### src/rtl/bpred_pkg.sv
// Shared types and defaults for the branch-prediction in-flight queue.
package bpred_pkg;

   localparam int BPQ_DEPTH_DEFAULT  = 8;
   localparam int BPQ_DATA_W_DEFAULT = 96;
   localparam int BPQ_META_W_DEFAULT = 4;

   typedef struct packed {
      logic [31:0]                   PC4;
      logic                          p_dir;
      logic [31:0]                   p_target;
      logic [BPQ_DATA_W_DEFAULT-1:0] data;
      logic [BPQ_META_W_DEFAULT-1:0] meta;
   } bpq_entry_t;

endpackage

### src/rtl/bpq_ram.sv
// Entry storage: one synchronous write port, one asynchronous read port.
module bpq_ram #(
   parameter int DEPTH = 8,
   parameter int W     = 8,
   parameter int AW    = $clog2(DEPTH)
) (
   input  logic          clk,
   input  logic          we,
   input  logic [AW-1:0] waddr,
   input  logic [W-1:0]  wdata,
   input  logic [AW-1:0] raddr,
   output logic [W-1:0]  rdata
);

   logic [W-1:0] mem [DEPTH];

   always_ff @(posedge clk) begin
      if (we) mem[waddr] <= wdata;
   end

   assign rdata = mem[raddr];

endmodule

### src/rtl/bpred_inflight_queue.sv
// In-order queue of outstanding predictions; compares against the execute-stage
// resolution, drives the predictor update port and redirects fetch on a mispredict.
module bpred_inflight_queue
   import bpred_pkg::*;
#(
   parameter int DEPTH  = BPQ_DEPTH_DEFAULT,
   parameter int DATA_W = BPQ_DATA_W_DEFAULT,
   parameter int META_W = BPQ_META_W_DEFAULT
) (
   input  logic              clk,
   input  logic              reset,
   input  logic              fetch_enq,
   input  logic [31:0]       fetch_enq_PC4,
   input  logic              fetch_enq_p_dir,
   input  logic [31:0]       fetch_enq_p_target,
   input  logic [DATA_W-1:0] fetch_enq_data,
   input  logic [META_W-1:0] fetch_enq_meta,
   output logic              q_full,
   output logic              q_empty,
   input  logic              execute_resolve,
   input  logic              execute_resolve_dir,
   input  logic [31:0]       execute_resolve_target,
   output logic              execute_bpredictor_update,
   output logic [31:0]       execute_bpredictor_PC4,
   output logic [31:0]       execute_bpredictor_target,
   output logic              execute_bpredictor_dir,
   output logic              execute_bpredictor_miss,
   output logic [DATA_W-1:0] execute_bpredictor_data,
   output logic [META_W-1:0] execute_bpredictor_meta,
   output logic              execute_bpredictor_recover_ras,
   output logic              fetch_redirect,
   output logic [31:0]       fetch_redirect_PC,
   output logic              q_err
);

   localparam int PW = $clog2(DEPTH);
   localparam int CW = $clog2(DEPTH) + 1;

   typedef struct packed {
      logic [31:0]       pc4;
      logic              p_dir;
      logic [31:0]       p_target;
      logic [DATA_W-1:0] data;
      logic [META_W-1:0] meta;
   } entry_t;

   localparam int ENTRY_W = $bits(entry_t);

   logic [PW-1:0] head, tail, head_nxt, tail_nxt;
   logic [CW-1:0] count, count_nxt;
   entry_t        wr_entry, rd_entry;
   logic          is_empty, is_full;
   logic          do_res, do_enq, miss, flush, err_evt;
   logic [31:0]   redirect_pc;

   assign wr_entry = '{pc4: fetch_enq_PC4, p_dir: fetch_enq_p_dir,
                       p_target: fetch_enq_p_target, data: fetch_enq_data,
                       meta: fetch_enq_meta};

   bpq_ram #(.DEPTH(DEPTH), .W(ENTRY_W), .AW(PW)) u_ram (
      .clk   (clk),
      .we    (do_enq),
      .waddr (tail),
      .wdata (wr_entry),
      .raddr (head),
      .rdata (rd_entry)
   );

   // A mispredict flushes everything younger, including a same-cycle enqueue.
   // When full, a same-cycle non-missing resolve frees the slot being written.
   always_comb begin
      is_empty    = (count == '0);
      is_full     = (count == CW'(DEPTH));
      do_res      = execute_resolve & ~is_empty;
      miss        = (execute_resolve_dir != rd_entry.p_dir) |
                    (execute_resolve_dir & (execute_resolve_target != rd_entry.p_target));
      flush       = do_res & miss;
      do_enq      = fetch_enq & ~flush & (~is_full | do_res);
      err_evt     = (execute_resolve & is_empty) | (fetch_enq & is_full & ~do_res);
      redirect_pc = execute_resolve_dir ? execute_resolve_target : rd_entry.pc4;
      head_nxt    = head;
      tail_nxt    = tail;
      count_nxt   = count;
      if (flush) begin
         head_nxt  = '0;
         tail_nxt  = '0;
         count_nxt = '0;
      end else begin
         head_nxt  = head + PW'(do_res);
         tail_nxt  = tail + PW'(do_enq);
         count_nxt = count + CW'(do_enq) - CW'(do_res);
      end
   end

   always_ff @(posedge clk) begin
      if (reset) begin
         head                           <= '0;
         tail                           <= '0;
         count                          <= '0;
         q_empty                        <= 1'b1;
         q_full                         <= 1'b0;
         q_err                          <= 1'b0;
         execute_bpredictor_update      <= 1'b0;
         execute_bpredictor_PC4         <= '0;
         execute_bpredictor_target      <= '0;
         execute_bpredictor_dir         <= 1'b0;
         execute_bpredictor_miss        <= 1'b0;
         execute_bpredictor_data        <= '0;
         execute_bpredictor_meta        <= '0;
         execute_bpredictor_recover_ras <= 1'b0;
         fetch_redirect                 <= 1'b0;
         fetch_redirect_PC              <= '0;
      end else begin
         head                           <= head_nxt;
         tail                           <= tail_nxt;
         count                          <= count_nxt;
         q_empty                        <= (count_nxt == '0);
         q_full                         <= (count_nxt == CW'(DEPTH));
         if (err_evt) q_err             <= 1'b1;
         execute_bpredictor_update      <= do_res;
         execute_bpredictor_miss        <= flush;
         execute_bpredictor_recover_ras <= flush;
         fetch_redirect                 <= flush;
         if (do_res) begin
            execute_bpredictor_PC4    <= rd_entry.pc4;
            execute_bpredictor_target <= execute_resolve_target;
            execute_bpredictor_dir    <= execute_resolve_dir;
            execute_bpredictor_data   <= rd_entry.data;
            execute_bpredictor_meta   <= rd_entry.meta;
         end
         if (flush) fetch_redirect_PC <= redirect_pc;
      end
   end

endmodule

### config.mk
export PLATFORM = asap7
export DESIGN_NAME = bpred_inflight_queue
export DESIGN_NICKNAME = d
export VERILOG_FILES = /design/src/rtl/bpred_pkg.sv /design/src/rtl/bpq_ram.sv /design/src/rtl/bpred_inflight_queue.sv
export SDC_FILE = /design/constraint.sdc
export NUM_CORES = 1
export LEC_CHECK = 0
export ABC_AREA = 1
export BUFFER_PORTS_ARGS = -buffer_cell BUFx2_ASAP7_75t_R
export CAP_MARGIN = 40
export CORE_MARGIN = 2
export CORE_UTILIZATION = 50
export CORNER = BC
export DETAILED_ROUTE_END_ITERATION = 12
export GPL_ROUTABILITY_DRIVEN = 0
export GPL_TIMING_DRIVEN = 0
export PLACE_DENSITY = 0.69
export SYNTH_ARGS = -nofsm -noshare
export SYNTH_HDL_FRONTEND = slang
export SYNTH_SLANG_ARGS = --single-unit
### constraint.sdc
# times in ps, capacitances in fF
create_clock -name clk -period 505 [get_ports clk]
set_clock_uncertainty 20 [all_clocks]
set_input_delay 75.75 -clock clk [delete_from_list [all_inputs] [get_ports clk]]
set_output_delay 75.75 -clock clk [all_outputs]
set_load 1 [all_outputs]
==> out/qor.csv, run 1 <==
metric,value,unit
RSZ-0062 raised after global routing,false,
"CTS clk-pin slew, worst paths",17,ps
CP Launch Type,flop,
CP Capture Type,flop,
Clock Sinks,1532,
Global Route Usage Sum,15.4,%
sequential-to-total area share from yosys stat,43.5,%
MaxCap Viol Count,0,
PD cells,18100,nW/um2
Syn-to-layout area delta,11.6,%
setup TNS,-1.61,ps
Worst Setup SP,head[2]$_SDFF_PP0_,
WP data required,556,ps
post-route setup slack,-0.976,ps
Vias/cell,8.48,
Leak,771,nW
outcome,finished with violations,
cells after synthesis,7908,
WL M3,15100,um
row count,167,
M2 Wirelength,11600,um
"Distinct cells, synth",33,
die area,2430,um2
fin nets,9047,
Filler cells,10700,
hold_sp,fetch_enq_PC4[27],
"Setup violations, final",4,
Ys Warns,1,
Yosys top cell by area,DFFHQNx1,
slew of the pin with the lowest slew margin,99.6,ps
io pins,406,
number of port buffers,404,
"Async S/R FF share, synth",0,%
Reg2Reg Launch Point,head[2]$_SDFF_PP0_,
layout cell share with drive strength beyond 1,35.3,%
CORE AREA,2040,um2
HPWL after DPL,23300,um
Final Cycle Share,100,%
H-tree levels,3,
Fmax,1980,MHz
area of the multi-input gates,509,um2
critical path arrival,557,ps
via count,79100,
Routed Antenna Nets,0,
Antenna Cells,0,
Die W,49.3,um
top post-synthesis cells by count,"DFFHQNx1 (1532), NAND2x1 (1482), OA21x2 (1322)",
Die Ht,49.3,um
critical path class,reg2reg,
M4 routed WL,4780,um
Syn Nets,8111,
utilization after layout,56.2,%
first-pass GRT wire length,45000,um
most frequent cell after synthesis,DFFHQNx1,
Worst-Skew Late Latency,88,ps
Hold Path Class,in2reg,
final number of hold-violating endpoints,0,
GRT overflow,0,
WL final,32600,um
#FFs+latches synth,1532,
Slew HR,68.9,%
residual DRC count,0,
top post-synthesis cells by area,"DFFHQNx1 (44%), OA21x2 (13%), NAND2x1 (13%), AO21x1 (11%), AOI21x1 (3.4%)",
TritonCTS clock tree,built,
TritonRoute pass-1 iters,7,
Initial Utilization,50.3,%
violated checks,setup timing,
Tot Pwr,20.8,mW
Post-CTS Setup Inserts,0,
Mapped Area,1030,um2
"Avg Cell Area, Syn",0.130,um2
CTS root buffer,BUFx16f,
vias in the first global route,68100,
Max clock buf depth,3,
Period minus WS final,506,ps
Synth Flop Type,DFFHQNx1,
peak supply drop,5.37,mV
DRT iter0 DRCs,1515,
WL per Instance,3.50,um
top cell type's share of synthesized area,43.5,%
CTS buffer count,79,
Max Slew Vio Count,0,
crit path max fanout,10,
register area,447,um2
pin count of the biggest net entering global routing,27,
## worst paths after layout
path	cells after the start	end	slack, ps
worst max-delay path	20	u_ram.mem[6][155]$_DFFE_PP_	-1
worst min-delay path	3	u_ram.mem[5][160]$_DFFE_PP_	9
worst max register to register	20	u_ram.mem[6][155]$_DFFE_PP_	-1
worst min register to register	2	fetch_redirect_PC[25]$_SDFFE_PP0P_	24
## report_power, final
part | leakage [nW] | switching [mW] | internal (mW)
Combinational | 516 | 4.43 | 4.13
Sequential | 211 | 0.922 | 7.12
Clock | 43.9 | 1.70 | 2.47
Total | 771 | 7.05 | 13.7
## cell type report
class	count	share of cell area [%]
Clock inverter	15	0.205
Multi-Input combinational cell	5315	44.4
Sequential cell	1532	39.0
Timing Repair Buffer	855	5.44
Clock buffer	126	3.66
Buffer	639	4.61
Tap cell	418	1.06
Inverter	422	1.62
## cells by family after synthesis
family | Yosys count | synth area share [%]
AO/OA/AOI/OAI | 3286 | 31.8
AND/OR/NAND/NOR | 2011 | 17.4
flip-flops | 1532 | 43.5
buffers and inverters | 1061 | 6.95
XOR/XNOR | 17 | 0.266
adder cells (fa/ha/maj) | 1 | 0.0199
## repair_timing
action,4_1_cts,5_1_grt
hold endpoints to repair,1305,0
gates resized for setup,0,1
endpoints found under the setup margin,0,40
hold buffers,451,0
## critical path, cell delays in order (launching register included)
cell and delay, ps:
DFFHQNx1 38, BUFx4f 20, INVx3 15, BUFx6f 23
BUFx3 31, BUFx3 34, OAI21x1 15, AOI21x1 10
NOR2x1 14, NOR2x1 12, NAND2x1 9, NOR2x1 10
NAND3x1 10, OAI21x1 29, AND3x1 26, BUFx3 22
NAND2x2 17, BUFx3 33, BUFx4f 30, NAND2x1 11
OA21x2 16
## sequential cells by signal, indices dropped and copies added, names as in the netlist, 3 cells and up
register,count
u_ram.mem,1320
execute_bpredictor_data,96
execute_bpredictor_PC4,32
execute_bpredictor_target,32
fetch_redirect_PC,32
count,4
execute_bpredictor_meta,4
head,3
tail,3
## layout by cell type (no fill, tap or decap), types with 12 or more instances in the layout
cell type  synthesis  routed
INVx1            418     418
NOR2x1           297     297
BUFx6f            22      22
BUFx2            444    1312
DFFHQNx1        1532    1532
AND2x2           158     158
OAI21x1          212     212
NAND2x1         1482    1482
OA21x2          1322    1322
AO32x1           157     157
AOI21x1          296     296
AND3x1            24      24
XOR2x2            14      14
BUFx24             0      78
BUFx3            110     111
INVx3              3      12
NAND3x1           29      29
BUFx4f            54      70
AO21x1          1287    1287
## per-stage QoR
step | instances | area [um2] | hold slack (ps) | setup slack (ps)
2_1_floorplan | 7908 | 1030 | 23.0 | 105
3_3_place_gp | 8730 | 1070 | 22.6 | 15.1
3_5_place_dp | 8730 | 1070 | 23.1 | 16.4
4_1_cts | 9322 | 1150 | 0.0135 | 13.9
5_1_grt | 9322 | 1150 | 6.48 | 1.96
6_report | 9322 | 1150 | 8.69 | -0.976
## metal layers
layer / GRT usage [%] / vias up / part of all wire, %
M7: 0 / - / 0
M6: 0.0478 / 0 / 0.12
M5: 3.61 / 26 / 3.5
M4: 6.23 / 701 / 15
M3: 30.4 / 6182 / 46
M2: 35.0 / 43900 / 35
M1: - / 28300 / -
(Power assumes the default switching activity.)
==> run 2: changes to the inputs <==
--- a/config.mk
+++ b/config.mk
@@ -9,12 +9,11 @@
 export BUFFER_PORTS_ARGS = -buffer_cell BUFx2_ASAP7_75t_R
 export CAP_MARGIN = 40
 export CORE_MARGIN = 2
-export CORE_UTILIZATION = 50
+export CORE_UTILIZATION = 45
 export CORNER = BC
 export DETAILED_ROUTE_END_ITERATION = 12
 export GPL_ROUTABILITY_DRIVEN = 0
 export GPL_TIMING_DRIVEN = 0
-export PLACE_DENSITY = 0.69
 export SYNTH_ARGS = -nofsm -noshare
 export SYNTH_HDL_FRONTEND = slang
 export SYNTH_SLANG_ARGS = --single-unit
==> out/qor.csv, run 2 (synthesized netlist as in run 1, its figures left out) <==
metric,value,unit,change
PD cells,18300,nW/um2,+1.1%
row count,176,,+5.4%
"CTS clk-pin slew, worst paths",17,ps,about the same
Crit-path slowest cell,DFFHQNx1,,
CORE AREA,2270,um2,+11%
DRT iter0 DRCs,1395,,-7.9%
"Setup violations, final",30,,+26
pre-CTS setup slack,0.154,ps,-16.2 ps
CP Capture Type,flop,,
layout cell share with drive strength beyond 1,35.5,%,+0.14 points
io pins,406,,unchanged
Die Ht,51.8,um,+5.0%
violated checks,setup timing,,
crit path max fanout,10,,unchanged
Hold Path Class,in2reg,,
Slew HR,67.2,%,-1.7 points
Leak,777,nW,+0.72%
TritonCTS clock tree,built,,
Top Registers,"u_ram.mem x1320, execute_bpredictor_data x96",,
post-route setup slack,-3.90,ps,-2.93 ps
CTS root buffer,BUFx16f,,
peak supply drop,5.87,mV,+9.3%
largest reg by FF count,u_ram.mem,,
Final Cycle Share,101,%,+0.58 points
critical path arrival,562,ps,+6 ps
WL per Instance,3.63,um,+3.8%
first-pass GRT wire length,46500,um,+3.3%
CP Launch Type,flop,,
slew of the pin with the lowest slew margin,105,ps,+5.53 ps
Die W,51.8,um,+5.0%
Clock Sinks,1532,,unchanged
critical path class,reg2reg,,
hold_sp,fetch_enq_p_target[5],,
Antenna Cells,0,,unchanged
outcome,finished with violations,,
Hold Path Stages,4,,+1
RSZ-0062 raised after global routing,false,,
Worst-Skew Late Latency,88,ps,about the same
fin nets,9060,,+0.14%
CP cell instances,BUFx4f -> INVx3 -> BUFx6f -> BUFx3 -> BUFx4f -> OAI21x1 -> AOI21x1 -> NOR2x1 -> NOR2x1 -> NAND2x1 -> NOR2x1 -> NAND3x1 -> OAI21x1 -> AND3x1 -> BUFx3 -> NAND2x2 -> BUFx4f -> BUFx4f -> NAND2x1 -> OA21x2 -> BUFx2,,
pin count of the biggest net entering global routing,28,,+3.7%
Finished Layout Cells,9365,,+0.46%
CTS buffer count,82,,+3.8%
H-tree levels,3,,unchanged
Reg2Reg Launch Point,head[2]$_SDFF_PP0_,,
worst hold slack,12.4,ps,+3.70 ps
vias in the first global route,67400,,-1.1%
Syn-to-layout area delta,12.1,%,
utilization after layout,50.8,%,-5.4 points
setup TNS,-35.8,ps,-34.2 ps
WP data required,558,ps,+3 ps
Tot Pwr,21.1,mW,+1.6%
Period minus WS final,509,ps,+2.93 ps
MaxCap Viol Count,0,,unchanged
"most common cell after layout, fill and taps aside",DFFHQNx1,,
Global Route Usage Sum,14.6,%,-0.79 points
Max Slew Vio Count,0,,unchanged
via count,78900,,-0.18%
number of port buffers,404,,unchanged
Placed Cells,8753,,+0.26%
final number of hold-violating endpoints,0,,unchanged
placed cell area,1070,um2,about the same
Routed Antenna Nets,0,,unchanged
post-route cell area,1150,um2,+0.45%
Crit path largest cell delay,38,ps,about the same
reg2reg setup slack,-4,ps,-3 ps
Filler cells,11900,,+11%
number of flip-flops in the largest register,1320,,unchanged
Reg2Reg Depth,21,,+5.0%
Fmax,1970,MHz,-0.57%
WL final,34000,um,+4.2%
hold endpoint,u_ram.mem[1][105]$_DFFE_PP_,,
HPWL after DPL,24400,um,+4.6%
Initial Utilization,45.3,%,-5.0 points
Most common cell on crit path,BUFx4f,,
Max clock buf depth,3,,unchanged
Vias/cell,8.43,,-0.64%
TritonRoute pass-1 iters,6,,-1
"commonest cells after routing, fill and taps aside","DFFHQNx1 (1532), NAND2x1 (1482), OA21x2 (1322)",,
residual DRC count,0,,unchanged
GRT overflow,0,,unchanged
Reg-to-Reg End,u_ram.mem[6][119]$_DFFE_PP_,,
die area,2680,um2,+10%
==> run 2: cell count changes in the layout (fill, tap and decap cells not counted), sizes merged <==
cell / delta
BUF: +16
INV: +4
==> run 2: how the worst max path moves through the flow <==
stage	from	slack, ps	end
after global placement	head[2]$_SDFF_PP0_	3	u_ram.mem[6][157]$_DFFE_PP_
final	head[2]$_SDFF_PP0_	-4	u_ram.mem[6][119]$_DFFE_PP_
after CTS	head[2]$_SDFF_PP0_	7	u_ram.mem[6][157]$_DFFE_PP_
after detailed placement	head[2]$_SDFF_PP0_	0.2	u_ram.mem[6][158]$_DFFE_PP_
after floorplan	head[0]$_SDFF_PP0_	105	q_empty$_SDFF_PP1_
after global routing	head[0]$_SDFF_PP0_	0.5	u_ram.mem[5][117]$_DFFE_PP_
==> run 2: power breakdown <==
group | leakage (nW) | internal [mW] | switching [mW] | total [mW]
sequential | 211 | 7.12 | 0.920 | 8.04
clock | 47.6 | 2.66 | 1.76 | 4.42
combinational | 518 | 4.16 | 4.48 | 8.64
total | 777 | 13.9 | 7.16 | 21.1
==> run 2: layout make-up <==
| cell class | instances | area [um2] | area share (%) |
|---|---|---|---|
| clock buffers | 132 | 44.8 | 3.89 |
| plain buffers | 639 | 53.0 | 4.61 |
| clock inverters | 19 | 3.00 | 0.261 |
| repair buffers | 865 | 63.1 | 5.48 |
| multi-input cells | 5315 | 509 | 44.2 |
| well taps | 441 | 12.9 | 1.12 |
| inverters | 422 | 18.6 | 1.61 |
| flip-flops and latches | 1532 | 447 | 38.8 |
==> run 2: timing repair <==
item                                    in CTS  in global routing
setup buffers                                0                  4
pin swaps                                    0                  2
endpoints found under the hold margin     1328                  0
resized for setup                            1                 10
endpoints found under the setup margin       3                244
hold buffers                               457                  0
==> run 2: per-layer routing <==
metal / share of wire [%] / vias to the layer above / wire length (um) / global-route usage [%]
M2: 38 / 44600 / 13000 / 34.4
M4: 12 / 589 / 4050 / 4.77
M1: - / 28300 / - / -
M7: 0 / - / 0 / 0
M6: 0.041 / 0 / 14 / 0.0387
M3: 47 / 5384 / 15900 / 29.0
M5: 3.1 / 12 / 1060 / 3.04
==> run 2: worst max-delay path, delay by kind of cell, from the launching register on <==
family / cells / cell delay, ps
flops: 1 / 38
simple gates: 8 / 116
buf+inv: 9 / 212
compound gates: 4 / 65
==> run 3: changes to the inputs <==
--- a/config.mk
+++ b/config.mk
@@ -8,12 +8,16 @@
 export ABC_AREA = 1
 export BUFFER_PORTS_ARGS = -buffer_cell BUFx2_ASAP7_75t_R
 export CAP_MARGIN = 40
+export CELL_PAD_IN_SITES_DETAIL_PLACEMENT = 1
+export CELL_PAD_IN_SITES_GLOBAL_PLACEMENT = 1
 export CORE_MARGIN = 2
 export CORE_UTILIZATION = 45
 export CORNER = BC
+export CTS_BUF_LIST = BUFx8_ASAP7_75t_R
 export DETAILED_ROUTE_END_ITERATION = 12
 export GPL_ROUTABILITY_DRIVEN = 0
 export GPL_TIMING_DRIVEN = 0
+export PLACE_DENSITY_LB_ADDON = 0.1
 export SYNTH_ARGS = -nofsm -noshare
 export SYNTH_HDL_FRONTEND = slang
 export SYNTH_SLANG_ARGS = --single-unit
==> out/qor.csv, run 3 (synthesized netlist as in run 1, its figures left out) <==
metric,value,unit,change
setup TNS,0,ps,+35.8 ps
CP Launch Type,flop,,
"CTS clk-pin slew, worst paths",12,ps,-5 ps
MaxCap Viol Count,0,,unchanged
pin count of the biggest net entering global routing,17,,-39%
peak supply drop,4.38,mV,-25%
Die W,51.8,um,unchanged
fin nets,9184,,+1.4%
Max clock buf depth,3,,unchanged
DRT iter0 DRCs,1222,,-12%
post-route cell area,1150,um2,about the same
row count,176,,unchanged
number of flip-flops in the largest register,1320,,unchanged
Antenna Cells,0,,unchanged
critical path arrival,556,ps,-6 ps
Critical Path Sink,u_ram.mem[2][148]$_DFFE_PP_,,
"commonest cells after routing, fill and taps aside","DFFHQNx1 (1532), NAND2x1 (1481), BUFx2 (1324)",,
Clock Sinks,1532,,unchanged
"most common cell after layout, fill and taps aside",DFFHQNx1,,
Slew HR,57.7,%,-9.4 points
Worst Setup SP,head[0]$_SDFF_PP0_,,
Initial Utilization,45.3,%,unchanged
Hold Path Class,in2reg,,
first-pass GRT wire length,48700,um,+4.7%
placed cell area,1070,um2,unchanged
outcome,completed,,
CP Capture Type,flop,,
"Setup violations, final",0,,-100%
residual DRC count,0,,unchanged
CORE AREA,2270,um2,unchanged
Syn-to-layout area delta,12.1,%,about the same
Max Slew Vio Count,0,,unchanged
Reg2Reg Depth,21,,unchanged
CTS buffer count,181,,+120%
H-tree levels,4,,+1
critical path class,reg2reg,,
Leak,770,nW,-0.88%
Reg-to-Reg End,u_ram.mem[2][148]$_DFFE_PP_,,
layout cell share with drive strength beyond 1,36.1,%,+0.65 points
Vias/cell,8.36,,-0.84%
CTS root buffer,BUFx8,,
TritonRoute pass-1 iters,4,,-2
Die Ht,51.8,um,unchanged
Reg2Reg Launch Point,head[0]$_SDFF_PP0_,,
Worst-Skew Late Latency,91,ps,+4 ps
crit path max fanout,10,,unchanged
Final Cycle Share,98.1,%,-2.7 points
final number of hold-violating endpoints,0,,unchanged
RSZ-0062 raised after global routing,false,,
via count,80000,,+1.3%
largest reg by FF count,u_ram.mem,,
number of port buffers,404,,unchanged
WL final,35300,um,+3.7%
die area,2680,um2,unchanged
Global Route Usage Sum,15.2,%,+0.63 points
vias in the first global route,71200,,+5.8%
Filler cells,15400,,+30%
reg2reg setup slack,10,ps,+14 ps
WL per Instance,3.69,um,+1.5%
GRT overflow,0,,unchanged
Fmax,2020,MHz,+2.7%
HPWL after DPL,25400,um,+4.2%
TritonCTS clock tree,built,,
Top Registers,"u_ram.mem x1320, execute_bpredictor_data x96",,
PD cells,17900,nW/um2,-2.3%
slew of the pin with the lowest slew margin,135,ps,+30.2 ps
io pins,406,,unchanged
Period minus WS final,495,ps,-13.5 ps
WP data required,566,ps,+8 ps
Routed Antenna Nets,0,,unchanged
run 3: cell count changes in the layout (fill, tap and decap cells not counted), moves of 9 or more:
cell / previous run / this run
BUFx8: 2 / 239
INVx1: 418 / 491
BUFx2: 1315 / 1324
BUFx24: 84 / 0
BUFx12: 11 / 0
INVx2: 1 / 11
BUFx4f: 68 / 56
BUFx16f: 9 / 0
run 3: power breakdown:
part	switching (mW)	internal (mW)	leakage (nW)
Clock	1.75	2.15	38.2
Combinational	4.51	4.16	520
Sequential	0.923	7.13	211
Total	7.18	13.4	770
run 3: final cells by class:
cell class / instances / area, um2 / area share (%)
multi-input cells: 5315 / 509 / 44.2
plain buffers: 639 / 53.2 / 4.62
clock buffers: 237 / 41.5 / 3.60
repair buffers: 890 / 64.9 / 5.64
well taps: 441 / 12.9 / 1.12
inverters: 422 / 18.6 / 1.61
flip-flops and latches: 1532 / 447 / 38.8
clock inverters: 93 / 4.64 / 0.403
run 3: critical path, stage by stage (launching register included):
cell	delay, ps
DFFHQNx1	38
BUFx6f	17
INVx3	13
BUFx2	36
NAND2x1	12
NAND2x1	23
AOI21x1	14
OAI21x1	17
NAND2x1	11
INVx1	10
NAND2x1	8
NOR2x1	9
NAND2x1	9
NOR3x1	13
AOI21x1	24
OR5x1	43
BUFx2	23
BUFx2	34
BUFx3	33
NAND2x1	14
OA21x2	17
BUFx2	12
run 3: through the flow:
stage	worst slack, ps	instances	util (%)	hold WS (ps)	power, mW
after floorplan	105	7908	-	23.0	14.9
after global routing	1.97	9569	50.8	4.57	21.1
after detailed placement	8.56	8753	47.2	23.0	16.6
after CTS	2.35	9565	50.8	0.0184	20.6
after global placement	9.94	8753	47.2	22.6	16.6
final	9.64	9569	50.8	11.7	20.6
run 3: how the worst min path moves through the flow:
stage | startpoint | to | slack (ps) | depth (start not counted)
6_report | execute_resolve_target[6] | execute_bpredictor_target[6]$_SDFFE_PP0P_ | 12 | 4
5_1_grt | fetch_enq_p_target[24] | u_ram.mem[2][124]$_DFFE_PP_ | 5 | 4
4_1_cts | fetch_enq_p_target[24] | u_ram.mem[2][124]$_DFFE_PP_ | 0.02 | 4
3_5_place_dp | fetch_redirect_PC[28]$_SDFFE_PP0P_ | fetch_redirect_PC[28]$_SDFFE_PP0P_ | 23 | 2
3_3_place_gp | fetch_redirect_PC[27]$_SDFFE_PP0P_ | fetch_redirect_PC[27]$_SDFFE_PP0P_ | 23 | 2
2_1_floorplan | u_ram.mem[1][121]$_DFFE_PP_ | u_ram.mem[1][121]$_DFFE_PP_ | 23 | 2
run 3: what timing repair did:
action,in CTS,in global routing
setup buffers,0,4
endpoints found under the setup margin,0,302
gates resized for setup,0,17
endpoints found under the hold margin,1316,0
hold buffers,482,0
run 3: routing by layer:
layer  GRT usage (%)  routed length, um  vias to the layer above
M4              4.87               3910                      657
M6                 0                  1                        0
M5              3.12               1080                        8
M2              35.3              13500                    45700
M3              31.0              16800                     5010
M7                 0                  0                        -
M1                 -                  -                    28600
